==> src/rtl/vga_timing_gen.sv <==
// 640x480@60 raster timing generator: free-running h/v counters, coordinate
// output to the pixel source, and sync/blank delayed to meet the returned colour.
module vga_timing_gen #(
    parameter int H_VISIBLE = 640,
    parameter int H_FP      = 16,
    parameter int H_SYNC    = 96,
    parameter int H_BP      = 48,
    parameter int V_VISIBLE = 480,
    parameter int V_FP      = 10,
    parameter int V_SYNC    = 2,
    parameter int V_BP      = 33,
    parameter int PIXEL_LAT = 2
) (
    input  logic       Clk,
    input  logic       Reset,
    input  logic [7:0] rgb_r,
    input  logic [7:0] rgb_g,
    input  logic [7:0] rgb_b,
    output logic [9:0] drawx,
    output logic [9:0] drawy,
    output logic       in_visible,
    output logic       VGA_HS,
    output logic       VGA_VS,
    output logic       VGA_BLANK_N,
    output logic       VGA_SYNC_N,
    output logic [7:0] VGA_R,
    output logic [7:0] VGA_G,
    output logic [7:0] VGA_B,
    output logic       frame_start
);

    localparam int H_TOTAL = H_VISIBLE + H_FP + H_SYNC + H_BP;
    localparam int V_TOTAL = V_VISIBLE + V_FP + V_SYNC + V_BP;

    localparam logic [9:0] H_LAST       = 10'(H_TOTAL - 1);
    localparam logic [9:0] V_LAST       = 10'(V_TOTAL - 1);
    localparam logic [9:0] H_VIS_END    = 10'(H_VISIBLE);
    localparam logic [9:0] V_VIS_END    = 10'(V_VISIBLE);
    localparam logic [9:0] H_SYNC_START = 10'(H_VISIBLE + H_FP);
    localparam logic [9:0] H_SYNC_END   = 10'(H_VISIBLE + H_FP + H_SYNC);
    localparam logic [9:0] V_SYNC_START = 10'(V_VISIBLE + V_FP);
    localparam logic [9:0] V_SYNC_END   = 10'(V_VISIBLE + V_FP + V_SYNC);

    // Stage word layout {fs, vis, vs, hs}; idle is syncs high, blanked, no frame start.
    localparam logic [3:0] STAGE_IDLE = 4'b0011;

    logic [9:0] r_h_cnt;
    logic [9:0] r_v_cnt;
    logic [3:0] r_pipe [0:PIXEL_LAT];
    logic [7:0] r_red;
    logic [7:0] r_grn;
    logic [7:0] r_blu;

    logic       w_hs0;
    logic       w_vs0;
    logic       w_vis0;
    logic       w_fs0;
    logic [3:0] w_stage0;
    logic       w_vis_dly;

    always_ff @(posedge Clk) begin
        if (Reset) begin
            r_h_cnt <= '0;
            r_v_cnt <= '0;
        end else if (r_h_cnt == H_LAST) begin
            r_h_cnt <= '0;
            r_v_cnt <= (r_v_cnt == V_LAST) ? 10'd0 : r_v_cnt + 10'd1;
        end else begin
            r_h_cnt <= r_h_cnt + 10'd1;
        end
    end

    assign w_hs0    = !((r_h_cnt >= H_SYNC_START) && (r_h_cnt < H_SYNC_END));
    assign w_vs0    = !((r_v_cnt >= V_SYNC_START) && (r_v_cnt < V_SYNC_END));
    assign w_vis0   = (r_h_cnt < H_VIS_END) && (r_v_cnt < V_VIS_END);
    assign w_fs0    = (r_h_cnt == 10'd0) && (r_v_cnt == 10'd0);
    assign w_stage0 = {w_fs0, w_vis0, w_vs0, w_hs0};

    always_ff @(posedge Clk) begin
        if (Reset) begin
            for (int k = 0; k <= PIXEL_LAT; k++) begin
                r_pipe[k] <= STAGE_IDLE;
            end
        end else begin
            r_pipe[0] <= w_stage0;
            for (int k = 1; k <= PIXEL_LAT; k++) begin
                r_pipe[k] <= r_pipe[k-1];
            end
        end
    end

    // Visibility of the coordinate whose colour is on rgb_* this cycle.
    generate
        if (PIXEL_LAT == 0) begin : g_vis_comb
            assign w_vis_dly = w_vis0;
        end else begin : g_vis_pipe
            assign w_vis_dly = r_pipe[PIXEL_LAT-1][2];
        end
    endgenerate

    always_ff @(posedge Clk) begin
        if (Reset) begin
            r_red <= '0;
            r_grn <= '0;
            r_blu <= '0;
        end else begin
            r_red <= w_vis_dly ? rgb_r : 8'd0;
            r_grn <= w_vis_dly ? rgb_g : 8'd0;
            r_blu <= w_vis_dly ? rgb_b : 8'd0;
        end
    end

    assign drawx       = r_h_cnt;
    assign drawy       = r_v_cnt;
    assign in_visible  = w_vis0;
    assign VGA_HS      = r_pipe[PIXEL_LAT][0];
    assign VGA_VS      = r_pipe[PIXEL_LAT][1];
    assign VGA_BLANK_N = r_pipe[PIXEL_LAT][2];
    assign frame_start = r_pipe[PIXEL_LAT][3];
    assign VGA_SYNC_N  = 1'b0;
    assign VGA_R       = r_red;
    assign VGA_G       = r_grn;
    assign VGA_B       = r_blu;

endmodule

==> config.mk <==
export PLATFORM = asap7
export DESIGN_NAME = vga_timing_gen
export DESIGN_NICKNAME = d
export VERILOG_FILES = /design/src/rtl/vga_timing_gen.sv
export SDC_FILE = /design/constraint.sdc
export NUM_CORES = 1
export LEC_CHECK = 0
export ABC_CLOCK_PERIOD_IN_PS = 260
export BUFFER_PORTS_ARGS = -buffer_cell BUFx4_ASAP7_75t_R
export CAP_MARGIN = 30
export CELL_PAD_IN_SITES_DETAIL_PLACEMENT = 0
export CELL_PAD_IN_SITES_GLOBAL_PLACEMENT = 1
export CORE_ASPECT_RATIO = 1.1
export CORE_MARGIN = 2
export CORE_UTILIZATION = 43
export CORNER = BC
export DETAILED_ROUTE_END_ITERATION = 16
export HOLD_SLACK_MARGIN = 6.0
export PLACE_DENSITY = 0.89
export REMOVE_ABC_BUFFERS = 1
export SETUP_SLACK_MARGIN = 15.0
export SYNTH_ARGS = -nofsm -noshare
export SYNTH_HDL_FRONTEND = slang
export SYNTH_SLANG_ARGS = --single-unit
==> constraint.sdc <==
# times in ps, capacitances in fF
create_clock -name Clk -period 260 [get_ports Clk]
set_input_delay 52 -clock Clk [delete_from_list [all_inputs] [get_ports Clk]]
set_output_delay 52 -clock Clk [all_outputs]
set_load 5 [all_outputs]
; After elaboration in Yosys (flattened, before gate mapping)
; Memory sizes are Yosys's and may differ from the RTL's.
; Index checks and enable logic that the tools add are counted.
; Widths: inputs -> output; s select.
[totals]
regBits = 44
mem_bits_rw = 12
input_bits = 26
output_inout_bits = 50
elab_cells = 37
n_memories = 1
[classes]
add_sub_neg = 2
n_lt_le_gt_ge = 6
n_eq_ne = 2
n_mux = 7
bitwise_logic = 4
reduce_logical = 10
[memory_table]
columns = name, depth, word_bits, read_ports, rd_clocked_by_memory_dff, write_ports, line
row1 = r_pipe, 3, 4, 3, 0, 3, 49  ; logic [3:0] r_pipe [0:PIXEL_LAT];
[ops]
columns = op, n
row1 = $add 10x1->10 const B, 2
row2 = $eq 10x10->1 const B, 2
row3 = $logic_not 10->1, 2
row4 = $lt 10x10->1 const B, 2
row5 = $lt 10x9->1 const B, 2
row6 = $mux 4, 3
row7 = $ge 10x10->1 const B, 1
row8 = $ge 10x9->1 const B, 1
row9 = $mux 10, 1
row10 = $logic_and 1x1->1, 4
row11 = $reduce_or 2->1, 2
row12 = $mux 1, 3
row13 = $or 1x1->1, 3
row14 = $logic_not 1->1, 2
row15 = $not 1->1, 1

; Logic depth before layout (Yosys ltp)
; Gate-level depths: netlist of the first run.
[depth]
ltp_word = 4
ltp_mapped = 6
depth_no_buf = 4

; Worst setup path before layout of the first run
; OpenSTA, ideal clock, no wires.
[synth_timing]
path_kind = flip-flop to flip-flop
start = register r_h_cnt[4] (netlist: drawx[4])
end = register r_v_cnt[7] (netlist: drawy[7])
setup_ps = 14.2
arrival_time_ps = 166.7
slack_ps = 79.1
path_stages_with_launch = 7
path_buffers = 2
path_cell_list = DFFHQNx1 > OR5x1 > BUFx6f > OR3x1 > BUFx6f > OR3x1 > AOI21x1
[synth_between]
elab_chain_len = 1
[synth_lines]
columns = item, line
row1 = start: declaration, 47  ; logic [9:0] r_h_cnt;
row2 = start signal: assignment, 69  ; r_h_cnt <= r_h_cnt + 10'd1;
row3 = $eq 10x10->1, 65  ; end else if (r_h_cnt == H_LAST) begin
row4 = end signal: assignment, 67  ; r_v_cnt <= (r_v_cnt == V_LAST) ? 10'd0 : r_v_cnt + 10'd1;
row5 = end: declaration, 48  ; logic [9:0] r_v_cnt;
; Every way passes these cells.
; A chain may end at the register's enable or synchronous reset.

; Worst setup path in the final report of the first run
[layout_timing]
start = register r_v_cnt[6] (netlist: drawy[6])
end = output in_visible
[layout_between]
elab_chain_len = 2
[layout_lines]
columns = item, line
row1 = $lt 10x9->1, 75  ; assign w_vis0 = (r_h_cnt < H_VIS_END) && (r_v_cnt < V_VIS_END);
row2 = $logic_and 1x1->1, 75
row3 = end: declaration, 21  ; output logic in_visible,
; Every way passes these cells.

==> results of run 1 <==
cell families after synthesis:
group           share of synthesized area
simple gates                       0.2890
buf+inv                           0.09570
flops                              0.5229
compound gates                    0.07049
xor+xnor                          0.02054
other cells                      0.001401
how the worst min path moves through the flow:
stage / startpoint / endpoint / slack, ps / cells past startpoint
floorplan: r_pipe[0][0] / r_pipe[0][4] / 30 / 1
global placement: r_pipe[0][0] / r_pipe[0][4] / 31 / 1
detailed placement: r_pipe[0][5] / r_pipe[0][9] / 31 / 1
CTS: rgb_g[6] / VGA_G[6] / 23 / 2
global route: rgb_r[0] / VGA_R[0] / 20 / 2
finish: rgb_b[1] / VGA_B[1] / 23 / 2
registers in the layout (all words and copies together) (netlist names):
| register | flops |
|---|---|
| drawx | 10 |
| r_pipe | 12 |
| VGA_B | 8 |
| drawy | 10 |
| VGA_R | 8 |
| VGA_G | 8 |
placed cells by master, fill, tap and decap left out, types with 2 or more instances in the layout:
| cell type | synthesis | layout |
|---|---|---|
| INVx3 | 0 | 2 |
| AND4x1 | 5 | 5 |
| OR4x1 | 6 | 6 |
| OR5x1 | 4 | 4 |
| OR3x1 | 6 | 6 |
| BUFx4 | 0 | 74 |
| AO21x1 | 4 | 4 |
| NAND2x1 | 10 | 10 |
| AOI21x1 | 2 | 2 |
| AND2x2 | 30 | 30 |
| OR2x2 | 3 | 3 |
| OAI21x1 | 3 | 3 |
| INVx1 | 50 | 50 |
| OAI22x1 | 2 | 2 |
| BUFx2 | 7 | 5 |
| XNOR2x2 | 3 | 3 |
| DFFHQNx1 | 56 | 56 |
| NOR2x1 | 5 | 5 |
| OA21x2 | 4 | 4 |
| AND3x1 | 17 | 17 |
| NOR3x1 | 5 | 5 |
power breakdown:
group / switching [µW] / internal [µW] / total, µW
clock network: 99.9 / 31.2 / 131
registers: 4.26 / 331 / 335
logic: 24.5 / 31.3 / 55.8
metrics by stage:
stage	power (µW)	utilization	area [µm²]	worst slack, ps
2_1_floorplan	376.0	-	30.43	64.74
4_1_cts	526.0	0.5818	40.44	30.58
5_1_grt	537.6	0.5818	40.44	23.13
3_5_place_dp	403.9	0.5745	39.93	55.07
6_report	522.0	0.5818	40.44	32.15
3_3_place_gp	403.6	0.5745	39.93	58.15
area by class of cell:
type	instances	area [µm²]
Fill cell	371	29.07
Sequential cell	56	16.33
Multi-Input combinational cell	117	11.87
Timing Repair Buffer	75	7.640
Inverter	50	2.187
Tap cell	64	1.866
Clock buffer	5	0.3645
Clock inverter	2	0.1458
Tie cell	1	0.04374
routing by layer:
layer  vias to the layer above  track usage  wire length, µm
M6                           0            0                0
M3                         118      0.08773              261
M7                           -            0                0
M2                        1047       0.1159              270
M4                          23      0.02925               82
M1                         873            -                -
M5                           0      0.01463               24
==> metrics.cfg, run 1 <==
[status]
outcome = completed

[run]
drv_cap = 0

[timing]
finalCriticalPeriod_ps = 227.8
final_max_slew_viol_count = 0
finalCritPeriodShare = 0.8763
fin_skew_ps = 3.837
finalSetupViolations = 0
fmax_ghz = 4.389
grt_setup_unrepaired = no
hold_viol_final = 0
tns_ps = 0
slew_headroom = 0.6562
worst_slew_pin_slew_ps = 110.0
hold_slack_ps = 23.20

[global_route]
grt_usage = 0.05035
grt_max_degree = 26
grt_pass1_wl_um = 1013
grt-ovfl-total = 0
grt_pass1_vias = 1936

[clock_tree]
numCtsBuffers = 5
postCtsHoldBufs = 0
clk_pin_slew_ps = 36
cts_sinks = 56
cts_setup_buffers = 0
root_buffer = BUFx2
insertion_delay_ps = 43
cts_resized = 0
cts_tree = built
clockBufferDepth = 2
h-tree-depth = 2

[worst_setup_path]
cp-end-kind = output pin
path_class = reg -> out
timing.rr.start = drawx[0]
cp_cell_sequence = OR4x1 -> AND3x1 -> BUFx4
required_ps = 208
regToRegEndpoint = drawy[7]
cpPeakStageDelay_ps = 58
worst-path-stages = 3
r2r_cells = 4
cp_top_family = flip-flops
cp.arrival_ps = 176
worst_setup_path_start_kind = register
reg2reg_slack_ps = 51
path_buf_inv = 1
path_max_fanout = 6
crit_path_top_delay_cell = DFFHQNx1
critPathLaunch = drawy[6]
setup.worst_path.end = in_visible

[place]
port_buffers = 74
dp_hpwl_um = 519.6
gp_congestion = 0.5448
place_inst = 363

[synthesis]
synth.distinct_cells = 29
syn-instance-count = 233
ys_seq_elements = 56
netlist_area_um2 = 31.23
ys_seq_area_frac = 0.5229
ys.flop_type = DFFHQNx1
ys.warnings.count = 2
synth-async-reset-ratio = 0
synthDominantCellAreaShare = 0.5229
synth_area_per_cell_um2 = 0.1340
synth_top_cell_by_area = DFFHQNx1
synth_commonest_cells = 56 x DFFHQNx1, 50 x INVx1, 30 x AND2x2
synth_area_leaders = DFFHQNx1 52%, AND2x2 8.4%, INVx1 7.0%, AND3x1 4.8%, NAND2x1 2.8%
synth_most_common_cell = DFFHQNx1

[detailed_routing]
wl_um = 639
viasPerCell = 5.570
avgRoutedWirePerCell_um = 1.727
route.detailed.drc = 0
antenna_left = 0
first_pass_iters = 3
drt-initial-drc-count = 108
num_vias = 2061

[finish]
syn_to_final_growth_pct = 29.51
insertedDiodeCount = 0
final_cells = 370
drive_above_1_share = 0.4150
layout.nets = 332

[die]
start_util = 0.4492
chipWidth_um = 12.13
rows = 32
dieArea_um2 = 156.9
core_area_um2 = 69.52
dieHeight_um = 12.94
num_io_pins = 76

[pwr]
power_density_nw_per_um2 = 12910
peakVddDrop_v = 0.003089
p_leak_uw = 0.02611

[hold_path]
hold_path.class = in -> reg

(Power assumes the default switching activity.)
==> inputs of run 2 (changes only) <==
- CORE_UTILIZATION: 43 -> 35
- PLACE_DENSITY: 0.89 -> 0.76
==> metrics.cfg, run 2 (synthesized netlist as in run 1, its figures left out) <==
[timing]
hold_viol_final = 0
fin_skew_ps = 4.353
final_max_slew_viol_count = 0
hold_slack_ps = 22.99
fmax_ghz = 4.408
worst_slew_pin_slew_ps = 108.2
finalCritPeriodShare = 0.8725
grt_setup_unrepaired = no
slew_headroom = 0.6619
tns_ps = 0
finalCriticalPeriod_ps = 226.9
finalSetupViolations = 0
timing.final.ws_setup_ps = 33.14

[worst_setup_path]
crit_path_top_delay_cell = DFFHQNx1
regToRegEndpoint = drawy[7]
cp.arrival_ps = 175
required_ps = 208
timing.rr.start = drawx[0]
path_max_fanout = 6
cpPeakStageDelay_ps = 57
path_class = reg -> out
reg2reg_slack_ps = 49
r2r_cells = 4
cp_cell_sequence = OR4x1 -> AND3x1 -> BUFx4
worst_setup_path_start_kind = register
cp-end-kind = output pin

[die]
dieHeight_um = 13.91
chipWidth_um = 13.01
dieArea_um2 = 180.9
start_util = 0.3606
num_io_pins = 76
rows = 36
core_area_um2 = 86.61

[finish]
most-common-layout-cells = 74 x BUFx4, 56 x DFFHQNx1, 50 x INVx1
insertedDiodeCount = 0
regMostFlops = r_pipe
largest_reg_flops = 12
drive_above_1_share = 0.4169
syn_to_final_growth_pct = 31.00
layout.nets = 332
layout_commonest_cell = BUFx4

[status]
outcome = completed

[pwr]
internal-power_uw = 422.4
power_switching_uw = 129.8
power_density_nw_per_um2 = 13500
peakVddDrop_v = 0.003073
power.share.sequential = 0.607
p_leak_uw = 0.02633
combPwrFrac = 0.101
clockPowerShare = 0.292
p_sw_frac = 0.2351

[detailed_routing]
first_pass_iters = 2
avgRoutedWirePerCell_um = 1.710
route.detailed.drc = 0
drt-initial-drc-count = 36
viasPerCell = 5.330
num_vias = 2020
antenna_left = 0
wl_um = 648

[place]
dp_hpwl_um = 527.7
gp_congestion = 0.5094
detailedPlace.worstSlack_ps = 54.42
port_buffers = 74

[global_route]
grt_max_degree = 26
grt_pass1_wl_um = 1016
grt_usage = 0.04326
grt_pass1_vias = 1952
grt-ovfl-total = 0

[hold_path]
holdCritStartpoint = rgb_r[5]
whs_path_depth = 2
hold_path.class = in -> reg
whs_endpoint = VGA_R[5]

[run]
drv_cap = 0

[clock_tree]
cts_resized = 0
root_buffer = BUFx2
postCtsHoldBufs = 0
numCtsBuffers = 5
cts_tree = built
cts_setup_buffers = 0
clockBufferDepth = 2
clk_pin_slew_ps = 37
h-tree-depth = 2
cts_sinks = 56
insertion_delay_ps = 43

[run 2: changes by cell type in the layout (fill, tap and decap cells not counted)]
| cell | before | now |
|---|---|---|
| BUFx12 | 0 | 1 |
| BUFx2 | 5 | 6 |
| INVx3 | 2 | 1 |
[run 2: per-layer routing]
layer  global-route usage  vias up  share of wire  wire (µm)
M5               0.009804        0          0.026         17
M6                      0        0              0          0
M1                      -      874              -          -
M7                      0        -              0          0
M2                 0.1048     1019           0.44        287
M4                0.02694       21           0.14         90
M3                0.07254      106           0.39        252
[run 2: power groups by stage]
stage | combinational [µW] | sequential, µW | clock [µW]
2_1_floorplan | 28.8 | 347 | 0
3_3_place_gp | 56.4 | 347 | 0
3_5_place_dp | 56.4 | 348 | 0
4_1_cts | 56.6 | 335 | 164
5_1_grt | 58.2 | 336 | 173
6_report | 55.8 | 335 | 161
[run 2: cell type report]
cell class,instances,area [µm²]
clock buffers,7,0.6707
clock inverters,1,0.07290
fillers,438,45.69
inverters,50,2.187
multi-input cells,117,11.87
flip-flops and latches,56,16.33
well taps,72,2.100
tie cells,1,0.04374
repair buffers,75,7.640
[run 2: critical path, delay by kind of cell, from the launching register on]
family                 cells  cell delay, ps
flip-flops                 1              57
AND/OR/NAND/NOR            2              51
buffers and inverters      1              22
[run 2: worst max-delay path by stage]
| stage | from | end | cells after the start |
|---|---|---|---|
| 2_1_floorplan | drawx[4] | drawy[7] | 4 |
| 3_3_place_gp | drawx[4] | drawy[7] | 4 |
| 3_5_place_dp | drawx[0] | drawy[7] | 4 |
| 4_1_cts | drawy[6] | in_visible | 3 |
| 5_1_grt | drawy[6] | in_visible | 3 |
| 6_report | drawy[6] | in_visible | 3 |
[run 2: metrics by stage]
step | utilization | area (µm²) | cells | total power [µW]
floorplan | - | 30.43 | 224 | 376.0
global placement | 0.4638 | 40.17 | 371 | 403.8
detailed placement | 0.4638 | 40.17 | 371 | 404.0
CTS | 0.4724 | 40.91 | 379 | 556.3
global route | 0.4724 | 40.91 | 379 | 567.1
finish | 0.4724 | 40.91 | 379 | 552.2
==> inputs of run 3 (changes only) <==
- BUFFER_PORTS_ARGS: -buffer_cell BUFx4_ASAP7_75t_R -> -buffer_cell BUFx2_ASAP7_75t_R
==> metrics.cfg, run 3 (synthesized netlist as in run 1, its figures left out) <==
[status]
outcome = completed

[timing]
hold_viol_final = 0
timing.final.ws_setup_ps = 35.65
finalCritPeriodShare = 0.8629
tns_ps = 0
finalSetupViolations = 0
final_max_slew_viol_count = 0
grt_setup_unrepaired = no
worst_slew_pin_slew_ps = 109.7
fmax_ghz = 4.457
slew_headroom = 0.6573
finalCriticalPeriod_ps = 224.3
fin_skew_ps = 5.042

[hold_path]
whs_path_depth = 2
hold_path.class = in -> reg

[finish]
regMostFlops = r_pipe
fillers = 467
final_area_um2 = 39.00
layout.nets = 332
syn_to_final_growth_pct = 24.88
largest_reg_flops = 12
most-common-layout-cells = 80 x BUFx2, 56 x DFFHQNx1, 50 x INVx1
insertedDiodeCount = 0
layout_commonest_cell = BUFx2
drive_above_1_share = 0.4169

[clock_tree]
cts_resized = 0
clk_pin_slew_ps = 35
cts_setup_buffers = 0
cts_tree = built
clockBufferDepth = 2
numCtsBuffers = 5
cts_sinks = 56
root_buffer = BUFx2
h-tree-depth = 2
postCtsHoldBufs = 0
insertion_delay_ps = 44

[die]
num_io_pins = 76
core_area_um2 = 86.61
rows = 36
start_util = 0.3606
dieArea_um2 = 180.9
dieHeight_um = 13.91
chipWidth_um = 13.01

[detailed_routing]
viasPerCell = 5.269
first_pass_iters = 2
wl_um = 642
antenna_left = 0
num_vias = 1997
route.detailed.drc = 0
avgRoutedWirePerCell_um = 1.694
drt-initial-drc-count = 31

[global_route]
grt-ovfl-total = 0
grt_max_degree = 26
grt_usage = 0.04223
grt_pass1_vias = 1888
grt_pass1_wl_um = 991

[pwr]
combPwrFrac = 0.082
internal-power_uw = 445.5
p_sw_frac = 0.2247
power.share.sequential = 0.583
power_switching_uw = 129.1
peakVddDrop_v = 0.003981
power_density_nw_per_um2 = 14730
p_leak_uw = 0.02386
clockPowerShare = 0.334

[worst_setup_path]
path_class = reg -> out
r2r_cells = 4
path_max_fanout = 6
cp.arrival_ps = 172
worst_setup_path_start_kind = register
cp-end-kind = output pin
reg2reg_slack_ps = 49
required_ps = 208

[place]
port_buffers = 74
postPlaceCellArea_um2 = 38.01
dp_hpwl_um = 531.6
detailedPlace.worstSlack_ps = 54.66
gp_congestion = 0.5046

[run]
drv_cap = 0

run 3: path summary, 6_finish.rpt:
kind	from	to
worst min-delay path	rgb_r[5]	VGA_R[5]
worst max register to register	drawx[0]	drawy[7]
worst min register to register	r_pipe[0][5]	r_pipe[0][9]
worst max-delay path	drawy[6]	in_visible
run 3: worst max-delay path: stages (launching register included):
cell      delay [ps]
DFFHQNx1          57
OR4x1             34
AND3x1            16
BUFx2             20
run 3: layer usage:
| metal | wire (µm) | vias to the layer above | part of all wire | track usage |
|---|---|---|---|---|
| M1 | - | 874 | - | - |
| M2 | 278 | 993 | 0.43 | 0.1005 |
| M3 | 255 | 108 | 0.40 | 0.07056 |
| M4 | 92 | 22 | 0.14 | 0.02783 |
| M5 | 16 | 0 | 0.025 | 0.01047 |
| M6 | 0 | 0 | 0 | 0 |
| M7 | 0 | - | 0 | 0 |
run 3: area by class of cell:
cell class / instances / area (µm²) / share of cell area
flip-flops and latches: 56 / 16.33 / 0.4187
multi-input cells: 117 / 11.87 / 0.3043
repair buffers: 75 / 5.482 / 0.1406
inverters: 50 / 2.187 / 0.05607
well taps: 72 / 2.100 / 0.05383
clock buffers: 8 / 0.9914 / 0.02542
tie cells: 1 / 0.04374 / 0.001121
run 3: power by group through the flow:
stage	clock (µW)	combinational, µW	sequential (µW)
finish	192	47.3	335
global route	204	49.7	336
CTS	196	48.0	335
detailed placement	0	47.8	348
global placement	0	47.7	347
floorplan	0	28.8	347
run 3: stage by stage:
step / cells / hold slack [ps] / total power, µW / utilization
6_report: 379 / 18.81 / 574.6 / 0.4503
2_1_floorplan: 224 / 30.38 / 376.0 / -
3_5_place_dp: 371 / 30.75 / 395.5 / 0.4389
3_3_place_gp: 371 / 30.77 / 395.1 / 0.4389
4_1_cts: 379 / 16.98 / 579.2 / 0.4503
5_1_grt: 379 / 14.24 / 590.0 / 0.4503
